===== src/rtl/xswitch_pkg.sv =====
// Shared types and helpers for the crossbar connection scheduler.
// Holds the per-target FSM encoding, default sizes and the rotate-priority pick.
package xswitch_pkg;

  typedef enum logic [0:0] {
    IDLE = 1'b0,
    BUSY = 1'b1
  } conn_state_e;

  localparam int DEF_NUM_I = 3;
  localparam int DEF_NUM_T = 5;

  // Onehot of the first set bit of req at or after ptr, wrapping modulo n (n <= 32).
  function automatic logic [31:0] rr_pick(input logic [31:0] req,
                                          input int unsigned ptr,
                                          input int unsigned n);
    logic [31:0] pick;
    int unsigned idx;
    pick = '0;
    for (int unsigned k = 0; k < 32; k++) begin
      if (k < n) begin
        idx = ptr + k;
        if (idx >= n) idx = idx - n;
        if (pick == '0 && req[idx[4:0]]) pick[idx[4:0]] = 1'b1;
      end
    end
    return pick;
  endfunction

endpackage


===== src/rtl/xswitch_conn_slot.sv =====
// One target's connection lock: round-robin arbitration in IDLE, packet-level
// ownership in BUSY, released on last beat, request withdrawal or stall timeout.
module xswitch_conn_slot
  import xswitch_pkg::*;
#(
  parameter int NUM_I    = DEF_NUM_I,
  parameter int MAX_HOLD = 16,
  localparam int IW      = $clog2(NUM_I)
) (
  input  logic             clk,
  input  logic             rst,
  input  logic [NUM_I-1:0] req,
  input  logic [NUM_I-1:0] valid,
  input  logic [NUM_I-1:0] last,
  input  logic             rdy,
  output logic [NUM_I-1:0] gnt,
  output logic [IW-1:0]    sel,
  output logic             busy,
  output logic             timeout
);

  localparam int CW = $clog2(MAX_HOLD + 1);

  conn_state_e     state_reg;
  logic [IW-1:0]   owner_reg;
  logic [IW-1:0]   ptr_reg;
  logic [CW-1:0]   hold_reg;
  logic            timeout_reg;

  logic [NUM_I-1:0] pick;
  logic [IW-1:0]    win_idx;
  logic             any_req;
  logic             accept;
  logic             last_acc;
  logic             withdraw;
  logic             stall_out;
  logic [IW-1:0]    ptr_next;

  always_comb begin
    pick    = NUM_I'(rr_pick(32'(req), 32'(ptr_reg), 32'(NUM_I)));
    any_req = |req;
    win_idx = '0;
    for (int i = 0; i < NUM_I; i++) begin
      if (pick[i]) win_idx = IW'(i);
    end
  end

  assign accept    = valid[owner_reg] & rdy;
  assign last_acc  = accept & last[owner_reg];
  assign withdraw  = ~req[owner_reg];
  assign stall_out = ~accept && (hold_reg == CW'(MAX_HOLD - 1));
  assign ptr_next  = (owner_reg == IW'(NUM_I - 1)) ? '0 : owner_reg + 1'b1;

  always_ff @(posedge clk) begin
    if (rst) begin
      state_reg   <= IDLE;
      owner_reg   <= '0;
      ptr_reg     <= '0;
      hold_reg    <= '0;
      timeout_reg <= 1'b0;
    end else begin
      timeout_reg <= 1'b0;
      case (state_reg)
        IDLE: begin
          if (any_req) begin
            state_reg <= BUSY;
            owner_reg <= win_idx;
            hold_reg  <= '0;
          end
        end
        BUSY: begin
          // Release priority: accepted last, then withdrawal, then stall timeout.
          if (last_acc || withdraw) begin
            state_reg <= IDLE;
            ptr_reg   <= ptr_next;
            hold_reg  <= '0;
          end else if (stall_out) begin
            state_reg   <= IDLE;
            ptr_reg     <= ptr_next;
            hold_reg    <= '0;
            timeout_reg <= 1'b1;
          end else if (accept) begin
            hold_reg <= '0;
          end else if (hold_reg != CW'(MAX_HOLD)) begin
            hold_reg <= hold_reg + 1'b1;
          end
        end
        default: state_reg <= IDLE;
      endcase
    end
  end

  assign busy    = (state_reg == BUSY);
  assign sel     = busy ? owner_reg : '0;
  assign timeout = timeout_reg;

  for (genvar gi = 0; gi < NUM_I; gi++) begin : g_gnt
    assign gnt[gi] = busy && (owner_reg == IW'(gi));
  end

endmodule


===== src/rtl/xswitch_conn_ctrl.sv =====
// Per-target connection scheduler: one lock slot per target column of i_req,
// grants gathered back into per-initiator rows for the crossbar.
module xswitch_conn_ctrl
  import xswitch_pkg::*;
#(
  parameter int NUM_I    = DEF_NUM_I,
  parameter int NUM_T    = DEF_NUM_T,
  parameter int MAX_HOLD = 16,
  localparam int IW      = $clog2(NUM_I)
) (
  input  logic                        clk,
  input  logic                        rst,
  input  logic [NUM_I-1:0][NUM_T-1:0] i_req,
  input  logic [NUM_I-1:0]            i_valid,
  input  logic [NUM_I-1:0]            i_last,
  input  logic [NUM_T-1:0]            t_rdy,
  output logic [NUM_I-1:0][NUM_T-1:0] i_gnt,
  output logic [NUM_T-1:0][IW-1:0]    t_sel,
  output logic [NUM_T-1:0]            t_busy,
  output logic [NUM_T-1:0]            t_timeout
);

  logic [NUM_T-1:0][NUM_I-1:0] req_cols;
  logic [NUM_T-1:0][NUM_I-1:0] gnt_cols;

  for (genvar gi = 0; gi < NUM_T; gi++) begin : g_tgt
    for (genvar gj = 0; gj < NUM_I; gj++) begin : g_xpose
      assign req_cols[gi][gj] = i_req[gj][gi];
      assign i_gnt[gj][gi]    = gnt_cols[gi][gj];
    end

    xswitch_conn_slot #(
      .NUM_I    (NUM_I),
      .MAX_HOLD (MAX_HOLD)
    ) u_slot (
      .clk     (clk),
      .rst     (rst),
      .req     (req_cols[gi]),
      .valid   (i_valid),
      .last    (i_last),
      .rdy     (t_rdy[gi]),
      .gnt     (gnt_cols[gi]),
      .sel     (t_sel[gi]),
      .busy    (t_busy[gi]),
      .timeout (t_timeout[gi])
    );
  end

`ifndef SYNTHESIS
  always_ff @(posedge clk) begin
    if (!rst) begin
      for (int t = 0; t < NUM_T; t++) begin
        assert ($onehot0(gnt_cols[t])) else $error("grant column %0d not onehot0", t);
      end
      for (int i = 0; i < NUM_I; i++) begin
        assert ($onehot0(i_gnt[i])) else $error("grant row %0d not onehot0", i);
        assert ($onehot0(i_req[i])) else $error("request row %0d not onehot0", i);
      end
    end
  end
`endif

endmodule


===== config.mk =====
export PLATFORM = asap7
export DESIGN_NAME = xswitch_conn_ctrl
export DESIGN_NICKNAME = d
export VERILOG_FILES = /design/src/rtl/xswitch_pkg.sv /design/src/rtl/xswitch_conn_slot.sv /design/src/rtl/xswitch_conn_ctrl.sv
export SDC_FILE = /design/constraint.sdc
export NUM_CORES = 1
export LEC_CHECK = 0
export BUFFER_PORTS_ARGS = -buffer_cell BUFx2_ASAP7_75t_R
export CORE_ASPECT_RATIO = 0.9
export CORE_MARGIN = 1
export CORE_UTILIZATION = 58
export CORNER = TC
export CTS_CLUSTER_DIAMETER = 50
export DETAILED_ROUTE_END_ITERATION = 12
export PLACE_DENSITY = 0.82
export SETUP_SLACK_MARGIN = 30.0
export SYNTH_ARGS = -nofsm -noshare
export SYNTH_HDL_FRONTEND = slang
export SYNTH_SLANG_ARGS = --single-unit

===== constraint.sdc =====
# times in ps, capacitances in fF
create_clock -name clk -period 370 [get_ports clk]
set_input_delay 37 -clock clk [delete_from_list [all_inputs] [get_ports clk]]
set_output_delay 37 -clock clk [all_outputs]
set_load 2 [all_outputs]

**Word level (Yosys, flattened, before mapping)**

Cells that the tools add are included.

- Bits of input ports: 28
- Register bits after elaboration: 55
- Logic and storage cells: 475

- Bitwise gates (word level): 35
- Reduce and logical (&&, ||, !) cells: 95
- Mux-type cells: 205
- Equal/unequal tests: 30
- Magnitude comparators: 50
- Add/subtract/negate cells: 35

Operators by type and width:

| kind | number |
|---|---|
| 32-bit by 2-bit greater-or-equal comparator with 1-bit output (second input constant) | 10 |
| 32-bit logical NOT | 10 |
| 32-bit 2-to-1 mux | 10 |
| 5-bit 2-to-1 mux | 40 |
| 32-bit OR | 5 |
| 5-bit by 6-bit less-than comparator with 1-bit output (second input constant) | 15 |
| 1-bit binary-select mux with 5-bit select | 15 |
| 1-bit demux with 5-bit select | 15 |
| 5-bit by 1-bit greater-or-equal comparator with 1-bit output (second input constant) | 15 |
| 1-bit 2-to-1 mux | 70 |
| 2-bit 2-to-1 mux | 25 |
| 5-bit != test (second input constant) | 10 |
| 5-bit case mux with 2 select lines | 5 |
| 1-bit logical AND | 45 |
| 1-bit binary-select mux with 2-bit select | 15 |
| 2-bit AND reduction | 15 |
| 3-bit OR reduction | 10 |
| 5-bit by 1-bit adder with 5-bit output (second input constant) | 5 |
| 5-bit by 4-bit == test with 1-bit output (second input constant) | 5 |
| 5-bit by 2-bit subtractor with 5-bit output (second input constant) | 5 |
| 3-bit by 2-bit subtractor with 4-bit output (second input constant) | 5 |
| 2-bit by 1-bit adder with 3-bit output (second input constant) | 5 |
| 2-bit by 2-bit adder with 3-bit output (second input constant) | 5 |
| 2-bit by 3-bit less-than comparator with 1-bit output (second input constant) | 5 |
| 14 further kinds | 85 |

**Depth between registers and ports, before layout**

Gate-level depths: netlist of run 1.

- Word-level depth: 15
- Mapped depth: 8
- Depth with buffers taken out: 6

**Hierarchy**

From an unflattened synthesis of run 1, not the netlist that was laid out.

- Cells, all modules: 475
- Area total of the unflattened synthesis: 55.564 um^2

By module, submodules not included:

| module | times used | sequential area each (um^2) | cells an instance | area an instance (um^2) |
|---|---|---|---|---|
| xswitch_conn_slot at g_tgt[0].u_slot ... | 4 | 3.208 | 95 | 11.110 |
| xswitch_conn_slot at g_tgt[4].u_slot | 1 | 3.208 | 95 | 11.125 |

**Worst setup path before layout of run 1**

Ideal clock, no wire load.

- Kind: reg-to-reg
- Start point: reg g_tgt[0].u_slot.hold_reg[1]
- End point: reg g_tgt[0].u_slot.ptr_reg[0]
- Arrival: 257.1 ps
- Slack: 95.7 ps
- Stages on the path, launching flop included: 7
- Library setup time: 17.2 ps
- Cells stage by stage: DFFHQNx1 OR3x2 OR3x1 AOI211x1 AO211x2 AND5x1 AO21x2

- Word-level cells in the longest chain between the ends: 4

RTL lines:

| element | line | RTL |
|---|---|---|
| start, declared | xswitch_conn_slot.sv:27 | `logic [CW-1:0] hold_reg;` |
| start signal, assigned | xswitch_conn_slot.sv:85 | `hold_reg <= hold_reg + 1'b1;` |
| 5-bit by 4-bit == test with 1-bit output | xswitch_conn_slot.sv:51 | `assign stall_out = ~accept && (hold_reg == CW'(MAX_HOLD - 1));` |
| 1-bit logical AND | xswitch_conn_slot.sv:51 |  |
| 2-bit nonzero test (no source line) | -- |  |
| 2-bit AND reduction (no source line) | -- |  |
| end signal, assigned | xswitch_conn_slot.sv:75 | `ptr_reg <= ptr_next;` |
| end signal, assigned | xswitch_conn_slot.sv:79 | `ptr_reg <= ptr_next;` |
| end, declared | xswitch_conn_slot.sv:26 | `logic [IW-1:0] ptr_reg;` |

No other way between the ends.
A chain may end at the register's enable or synchronous reset.

**Worst setup path in the final report of run 1**

- Start point: reg g_tgt[2].u_slot.owner_reg[0]
- End point: reg g_tgt[2].u_slot.hold_reg[1]

- Word-level cells in the longest chain between the ends: 8

RTL lines:

| element | line | RTL |
|---|---|---|
| start, declared | xswitch_conn_slot.sv:25 | `logic [IW-1:0] owner_reg;` |
| start signal, assigned | xswitch_conn_slot.sv:67 | `owner_reg <= win_idx;` |
| 1-bit binary-select mux with 2-bit select | xswitch_conn_slot.sv:48 | `assign accept = valid[owner_reg] & rdy;` |
| 1-bit 2-to-1 mux (implied by the code) | xswitch_conn_slot.sv:48 |  |
| 1-bit bitwise AND | xswitch_conn_slot.sv:48 |  |
| 1-bit NOT | xswitch_conn_slot.sv:51 |  |
| 1-bit logical AND | xswitch_conn_slot.sv:51 |  |
| 5-bit 2-to-1 mux | xswitch_conn_slot.sv:77 | `end else if (stall_out) begin` |
| 5-bit 2-to-1 mux | xswitch_conn_slot.sv:73 | `if (last_acc \|\| withdraw) begin` |
| 5-bit case mux with 2 select lines | xswitch_conn_slot.sv:63 | `case (state_reg)` |
| end signal, assigned | xswitch_conn_slot.sv:85 |  |
| end, declared | xswitch_conn_slot.sv:27 |  |

Parallel ways exist; a longest one is shown, timed or not. The select of a mux whose other input is x is not followed.

==> run_results.csv, run 1 <==
group,metric,value,unit
global_route,use_m3,18.72,%
min_path,hold_depth,3,
timing,worst_pin_slew,187.6,ps
clock_network,cts_num_sinks,55,
drt,via_per_inst,7.242,
placement,gp_congestion,0.5650,
clock_network,path_clk_slew,51,ps
floorplan,core_area,94.68,µm²
timing,fin_skew,6.708,ps
synth,yosys.area.top_type_share,28.54,%
worst_setup_path,rr_startpoint,"g_tgt[2].u_slot.owner_reg[0]",
global_route,grtUsagem2,20.28,%
drt,drt_first_pass_iters,3,
layout,fill_cells,502,
pwr,ir_worst_vdd,0.002544,V
layout,drive_gt1_share,30.87,%
drt,vias,4316,
layout,largest_register_ffs,25,
worst_setup_path,r2r_end,"g_tgt[2].u_slot.hold_reg[1]",
status,status,"finished clean",
clock_network,cts_setup_buffers,0,
floorplan,start_util,59.35,%
worst_setup_path,start_kind,"flop",
global_route,grt_util_m4,3.117,%
floorplan,pin_count,63,
synth,synth_area,56.19,µm²
placement,portBuffers,62,
layout,final_common_cell,"BUFx2",
timing,setup_viol,0,
global_route,overflow,0,
clock_network,cts-resized-gates,0,
layout,layout_common_cells,"BUFx2 (68), INVx1 (60), DFFHQNx1 (55)",
floorplan,die_w,12.38,µm
placement,pre_cts_ws,62.97,ps
timing,rsz0062_at_grt,"false",
timing,fin_tns_setup,0,ps
floorplan,die_h,11.34,µm
flow_run,drv_cap,0,
timing,hold_viol,0,
clock_network,cts_tree,"done",
worst_setup_path,required,423,ps
timing,fin_ws,59.71,ps
synth,yosysSeqAreaShare,28.54,%
timing,holdWs,10.47,ps
worst_setup_path,r2r_cells,6,
pwr,power_leakage,50.29,nW
worst_setup_path,endpoint_kind,"flop",
global_route,grt_max_degree,44,
min_path,hold_path_class,"in2reg",
layout,diodes,0,
floorplan,rows,34,
clock_network,clk_latency,61,ps
synth,synth_warnings,1,
synth,avgSynthCellArea,0.1137,µm²
pwr,power_density,6981,mW/mm²
worst_setup_path,crit_path_max_fanout,12,
layout,nets,556,
placement,hpwl,793.7,µm
worst_setup_path,cp.arrival,364,ps
timing,min_period_over_period,83.86,%
drt,drc,0,
timing,period_needed,310.3,ps
synth,yosys.area.top_type,"DFFHQNx1",
worst_setup_path,ff2ff_setup_slack,60,ps
timing,max_slew_margin,41.39,%
clock_network,cts_buffers,5,
layout,syn_to_final_growth,7.577,%
global_route,grt_busiest_layer,"M2",
min_path,hold_end,"g_tgt[1].u_slot.owner_reg[1]",
synth,syn_nets,522,
synth,ys_types,40,
timing,report.final.slew_viol_count,0,
drt,wl,1.050,mm
min_path,holdCritStartpoint,"i_req[6]",
synth,syn_inst,494,
clock_network,hold_buffers,0,
worst_setup_path,crit_type,"reg2reg",
synth,ys_ff_latch,55,
global_route,grt_first_pass_wirelength,1.723,mm
floorplan,die_area,140.3,µm²
clock_network,clock-root-buffer,"BUFx2",
synth,netlist_top_cells_area,"DFFHQNx1 (29%), AO21x1 (6.4%), AND3x1 (5.9%), NOR2x1 (5.8%), INVx1 (4.7%)",
drt,post_drt_wl_per_cell,1.762,µm
global_route,grt_pass1_vias,4044,
clock_network,cts_buffer_depth,2,
global_route,track_usage,9.262,%
drt,antenna_left,0,
clock_network,h-tree-depth,2,
drt,drtIter0Drc,125,
timing,fmaxAchievable,3.223,GHz
-- worst max path at each step --
| stage | slack (ps) | cells past startpoint | from | end |
|---|---|---|---|---|
| finish | 60 | 6 | g_tgt[2].u_slot.owner_reg[0] | g_tgt[2].u_slot.hold_reg[1] |
| global route | 52 | 6 | g_tgt[2].u_slot.owner_reg[0] | g_tgt[2].u_slot.hold_reg[1] |
| CTS | 62 | 6 | g_tgt[2].u_slot.owner_reg[0] | g_tgt[2].u_slot.hold_reg[1] |
| detailed placement | 63 | 6 | g_tgt[2].u_slot.owner_reg[0] | g_tgt[2].u_slot.hold_reg[1] |
| global placement | 70 | 6 | g_tgt[2].u_slot.owner_reg[0] | g_tgt[2].u_slot.hold_reg[1] |
| floorplan | 96 | 6 | g_tgt[0].u_slot.hold_reg[1] | g_tgt[0].u_slot.ptr_reg[0] |
-- layer usage --
layer,wire length [µm],up-vias
M7,0,-
M2,403,2256
M3,495,247
M1,-,1762
M5,46,0
M6,0,0
M4,104,51
-- cells by family (layout without fill, tap and decap cells) --
group	count (synthesis)	count (layout)	synth area share, %
simple gates	207	207	34.67
fa+ha+maj	5	5	1.168
flops	55	55	28.54
compound gates	121	121	24.68
buf+inv	106	140	10.95
-- synthesized netlist by cell type --
| cell type | n |
|---|---|
| AND2x2 | 28 |
| AND3x1 | 38 |
| AND4x1 | 8 |
| AND4x2 | 1 |
| AND5x1 | 5 |
| AO211x2 | 1 |
| AO21x1 | 41 |
| AO21x2 | 3 |
| AO221x1 | 4 |
| AO22x1 | 1 |
| AO31x2 | 1 |
| AO32x1 | 4 |
| AOI211x1 | 13 |
| AOI21x1 | 11 |
| AOI22x1 | 1 |
| BUFx2 | 26 |
| BUFx3 | 9 |
| BUFx4 | 1 |
| BUFx4f | 2 |
| DFFHQNx1 | 55 |
| INVx1 | 60 |
| INVx2 | 6 |
| INVx3 | 1 |
| INVx4 | 1 |
| MAJx2 | 5 |
| NAND2x1 | 23 |
| NAND3x1 | 2 |
| NOR2x1 | 37 |
| NOR3x1 | 6 |
| NOR3x2 | 1 |
| OA211x2 | 13 |
| OA21x2 | 17 |
| OA22x2 | 1 |
| OAI21x1 | 8 |
| OAI22x1 | 2 |
| OR2x2 | 10 |
| OR3x1 | 30 |
| OR3x2 | 2 |
| OR4x1 | 14 |
| OR5x1 | 2 |
-- through the flow --
stage	area [µm²]	cells	power, mW	utilization [%]
global route	60.45	596	0.4347	63.84
finish	60.45	596	0.4220	63.84
floorplan	56.19	494	0.3384	-
CTS	60.45	596	0.4227	63.84
global placement	59.94	589	0.3551	63.30
detailed placement	59.94	589	0.3569	63.30
-- cell type report --
cell class / count / area [µm²] / area share (%)
Timing Repair Buffer: 65 / 4.782 / 7.911
Sequential cell: 55 / 16.04 / 26.53
Clock buffer: 6 / 0.4374 / 0.7236
Inverter: 68 / 3.135 / 5.186
Clock inverter: 1 / 0.07290 / 0.1206
Multi-Input combinational cell: 333 / 34.00 / 56.25
Tap cell: 68 / 1.983 / 3.280
-- power breakdown --
group / total, mW / internal [mW] / switching [mW] / leakage (nW)
clock: 0.0727 / 0.0177 / 0.0550 / 0.486
combinational: 0.135 / 0.0647 / 0.0705 / 37.6
sequential: 0.214 / 0.190 / 0.0242 / 12.2
-- worst max-delay path, stage by stage, from the launching register on --
cell	delay, ps
DFFHQNx1	99
INVx1	33
OR3x1	35
OA21x2	21
OR3x2	46
OR5x1	54
OAI21x1	10
Note: power is estimated with default switching activity, not from simulation.
==> run 2: changes to the inputs <==
Clock period 370 ps to 300 ps, I/O delays scaled along.
==> run_results.csv, run 2 (same netlist as run 1, synthesis figures left out) <==
group,metric,value,unit
layout,drive_gt1_share,38.78,%
timing,fmaxAchievable,3.651,GHz
drt,post_drt_wl_per_cell,1.841,µm
drt,drt_first_pass_iters,4,
floorplan,core_area,94.68,µm²
drt,drtIter0Drc,114,
worst_setup_path,crit_type,"reg2reg",
timing,rsz0062_at_grt,"true",
global_route,overflow,0,
clock_network,cts_tree,"done",
pwr,power_leakage,58.45,nW
layout,final_common_cell,"BUFx2",
pwr,power_density,8732,mW/mm²
floorplan,die_area,140.3,µm²
layout,syn_to_final_growth,16.68,%
clock_network,cts_buffer_depth,2,
clock_network,cts_num_sinks,55,
floorplan,die_h,11.34,µm
drt,wl,1.184,mm
worst_setup_path,crit_path_max_fanout,6,
worst_setup_path,required,350,ps
timing,hold_viol,0,
clock_network,path_clk_slew,54,ps
floorplan,start_util,59.35,%
worst_setup_path,ff2ff_setup_slack,26,ps
placement,portBuffers,62,
worst_setup_path,cp.arrival,324,ps
global_route,track_usage,9.967,%
worst_setup_path,start_kind,"flop",
timing,fin_skew,7.173,ps
placement,hpwl,859.4,µm
layout,fill_cells,501,
placement,gp_congestion,0.5663,
timing,holdWs,1.329,ps
floorplan,rows,34,
clock_network,cts_buffers,5,
floorplan,die_w,12.38,µm
status,status,"finished clean",
clock_network,h-tree-depth,2,
timing,min_period_over_period,91.31,%
clock_network,clk_latency,62,ps
clock_network,clock-root-buffer,"BUFx2",
layout,diodes,0,
global_route,grt_first_pass_wirelength,1.850,mm
min_path,hold_path_class,"in2reg",
worst_setup_path,endpoint_kind,"flop",
global_route,grt_pass1_vias,4312,
layout,nets,602,
drt,antenna_left,0,
layout,layout_common_cells,"BUFx2 (66), INVx1 (58), DFFHQNx1 (49)",
drt,vias,4690,
timing,max_slew_margin,49.07,%
timing,report.final.slew_viol_count,0,
layout,largest_register_ffs,25,
pwr,ir_worst_vdd,0.004003,V
flow_run,drv_cap,0,
timing,fin_tns_setup,0,ps
global_route,grt_max_degree,44,
drt,drc,0,
timing,period_needed,273.9,ps
floorplan,pin_count,63,
drt,via_per_inst,7.294,
timing,worst_pin_slew,163.0,ps
timing,setup_viol,0,
-- run 2: cell count changes in the layout (fill, tap and decap cells not counted), moves of 5 or more --
cell and delta:
BUFx3 +40, DFFHQNx2 +6, DFFHQNx1 -6, BUFx6f +5
-- run 2: metrics by stage --
step / instance area, µm² / worst slack [ps] / power, mW / util, % / instances
after floorplan: 56.19 / 26.20 / 0.4173 / - / 494
after detailed placement: 61.66 / 15.80 / 0.4527 / 65.12 / 608
after global routing: 65.57 / 20.53 / 0.5874 / 69.25 / 643
final: 65.57 / 26.08 / 0.5725 / 69.25 / 643
after global placement: 61.66 / 24.07 / 0.4497 / 65.12 / 608
after CTS: 63.79 / 22.54 / 0.5567 / 67.37 / 629
-- run 2: routing by layer --
layer  GRT usage [%]  up-vias  wire, µm
M3             20.52      310       580
M4             2.886       55       122
M2             22.31     2469       442
M7                 0        -         0
M1                 -     1856         -
M5             2.600        0        38
M6                 0        0         0
-- run 2: critical path, stage by stage (launching register included) --
cell and delay (ps):
DFFHQNx2 82, AND2x2 29, AO21x1 25, AO21x2 30
OR3x2 44, OR4x1 40, AOI21x1 13
-- run 2: final timing paths --
path                                              startpoint                      endpoint  cells after the start
worst max-delay path            g_tgt[0].u_slot.owner_reg[0]   g_tgt[0].u_slot.hold_reg[0]                      6
worst min-delay path                                i_req[1]  g_tgt[1].u_slot.owner_reg[1]                      3
worst max register to register  g_tgt[0].u_slot.owner_reg[0]   g_tgt[0].u_slot.hold_reg[0]                      6
worst min register to register   g_tgt[0].u_slot.hold_reg[4]   g_tgt[0].u_slot.hold_reg[4]                      1
-- run 2: area by class of cell --
class | instances | area, µm² | share of cell area (%)
Timing Repair Buffer | 110 | 9.054 | 13.81
Clock inverter | 2 | 0.1895 | 0.2891
Inverter | 68 | 3.164 | 4.825
Tap cell | 68 | 1.983 | 3.024
Multi-Input combinational cell | 334 | 34.57 | 52.72
Clock buffer | 6 | 0.4811 | 0.7338
Sequential cell | 55 | 16.13 | 24.59
-- run 2: power breakdown --
part | internal [mW] | switching (mW)
clock network | 0.0273 | 0.0741
registers | 0.235 | 0.0158
logic | 0.107 | 0.114
-- run 2: repair_timing --
action	in CTS	in global routing
endpoints found under the setup margin	22	25
resized for setup	10	17
endpoints found under the hold margin	1	1
setup buffers	12	12
pin swaps	4	25
gates cloned	0	1
hold buffers	1	1
==> run 3: changes to the inputs <==
Settings changed: ABC_AREA from default to 0, RECOVER_POWER from default to 100.
==> run_results.csv, run 3 (same netlist as run 1, synthesis figures left out) <==
group,metric,value,unit
timing,fmaxAchievable,3.543,GHz
drt,post_drt_wl_per_cell,1.846,µm
pwr,swShare,35.77,%
worst_setup_path,crit_path_max_fanout,6,
drt,wl,1.187,mm
flow_run,drv_cap,0,
drt,drt_first_pass_iters,2,
clock_network,h-tree-depth,2,
pwr,switchingPower,0.2017,mW
clock_network,cts_tree,"done",
worst_setup_path,crit_type,"reg2reg",
worst_setup_path,endpoint_kind,"flop",
placement,gp_congestion,0.5663,
drt,antenna_left,0,
floorplan,pin_count,63,
timing,hold_viol,0,
floorplan,die_area,140.3,µm²
status,status,"finished clean",
placement,portBuffers,62,
floorplan,start_util,59.35,%
clock_network,path_clk_slew,52,ps
global_route,grt_first_pass_wirelength,1.850,mm
pwr,power_density,8705,mW/mm²
timing,rsz0062_at_grt,"true",
clock_network,cts_buffer_depth,2,
timing,fin_skew,7.467,ps
floorplan,rows,34,
timing,min_period_over_period,94.08,%
placement,pre_cts_ws,15.80,ps
timing,max_slew_margin,50.12,%
layout,nets,602,
worst_setup_path,required,351,ps
drt,wl_m4,127,µm
timing,setup_viol,0,
drt,drc,0,
layout,diodes,0,
timing,fin_ws,17.75,ps
worst_setup_path,cp.arrival,334,ps
timing,report.final.slew_viol_count,0,
drt,wl_m2,438,µm
global_route,grt_pass1_vias,4312,
floorplan,core_area,94.68,µm²
layout,drive_gt1_share,37.74,%
timing,fin_tns_setup,0,ps
timing,period_needed,282.2,ps
floorplan,die_w,12.38,µm
global_route,track_usage,9.967,%
clock_network,clock-root-buffer,"BUFx2",
floorplan,die_h,11.34,µm
global_route,grt_max_degree,44,
drt,drtIter0Drc,95,
drt,highest_layer,"M5",
timing,holdWs,1.875,ps
layout,final_common_cell,"BUFx2",
timing,worst_pin_slew,159.6,ps
pwr,clkPwrFrac,18.0,%
worst_setup_path,start_kind,"flop",
drt,vias,4696,
clock_network,clk_latency,63,ps
pwr,internal_power,0.3621,mW
global_route,overflow,0,
drt,via_per_inst,7.303,
layout,largest_register_ffs,25,
pwr,power_leakage,56.50,nW
pwr,p_seq_share,44.3,%
layout,layout_common_cells,"BUFx2 (91), INVx1 (59), DFFHQNx1 (51)",
clock_network,cts_buffers,5,
placement,hpwl,859.4,µm
pwr,comb_power_share,37.7,%
drt,m3_length,583,µm
pwr,ir_worst_vdd,0.003991,V
layout,syn_to_final_growth,15.26,%
min_path,hold_path_class,"in2reg",
clock_network,cts_num_sinks,55,
layout,postLayoutCoreUtil,68.40,%
-- run 3: final timing paths --
kind                           startpoint  depth (start not counted)                            to  slack [ps]
max          g_tgt[2].u_slot.owner_reg[0]                          8          g_tgt[2].u_slot.busy          18
min                              i_req[1]                          3  g_tgt[1].u_slot.owner_reg[1]           2
max reg2reg  g_tgt[2].u_slot.owner_reg[0]                          8          g_tgt[2].u_slot.busy          18
min reg2reg   g_tgt[0].u_slot.hold_reg[4]                          1   g_tgt[0].u_slot.hold_reg[4]          53
-- run 3: per-stage QoR --
step / instance area [µm²] / instances / power (mW)
3_5_place_dp: 61.66 / 608 / 0.4527
6_report: 64.76 / 643 / 0.5638
2_1_floorplan: 56.19 / 494 / 0.4173
4_1_cts: 63.79 / 629 / 0.5567
5_1_grt: 64.76 / 643 / 0.5786
3_3_place_gp: 61.66 / 608 / 0.4497
-- run 3: power by group through the flow --
stage	Sequential (mW)	Combinational [mW]	Clock, mW
5_1_grt	0.251	0.221	0.107
2_1_floorplan	0.253	0.164	0
3_3_place_gp	0.262	0.188	0
6_report	0.250	0.213	0.101
4_1_cts	0.250	0.204	0.102
3_5_place_dp	0.262	0.190	0
-- run 3: cell type report --
type	count	area (µm²)
clock inverters	2	0.1895
repair buffers	110	8.486
fillers	520	29.92
inverters	68	3.120
well taps	68	1.983
flip-flops and latches	55	16.10
multi-input cells	334	34.41
clock buffers	6	0.4811
-- run 3: critical path, stage by stage, from the launching register on --
cell      delay, ps
DFFHQNx1         84
BUFx6f           30
NAND2x2           8
OA21x2           17
OA21x2           25
BUFx2            22
AOI211x1         27
OR2x2            32
AND3x1           27
-- run 3: timing repair --
| item | CTS | global route |
|---|---|---|
| setup endpoints to repair | 22 | 25 |
| gates resized for setup | 10 | 17 |
| setup buffers | 12 | 12 |
| hold buffers | 1 | 1 |
| cloned | 0 | 1 |
| endpoints found under the hold margin | 1 | 1 |
| pin swaps | 4 | 25 |
-- run 3: per-layer routing --
metal / GRT usage, % / up-vias
M7: 0 / -
M6: 0 / 0
M5: 2.600 / 0
M4: 2.886 / 52
M3: 20.52 / 306
M2: 22.31 / 2481
M1: - / 1857
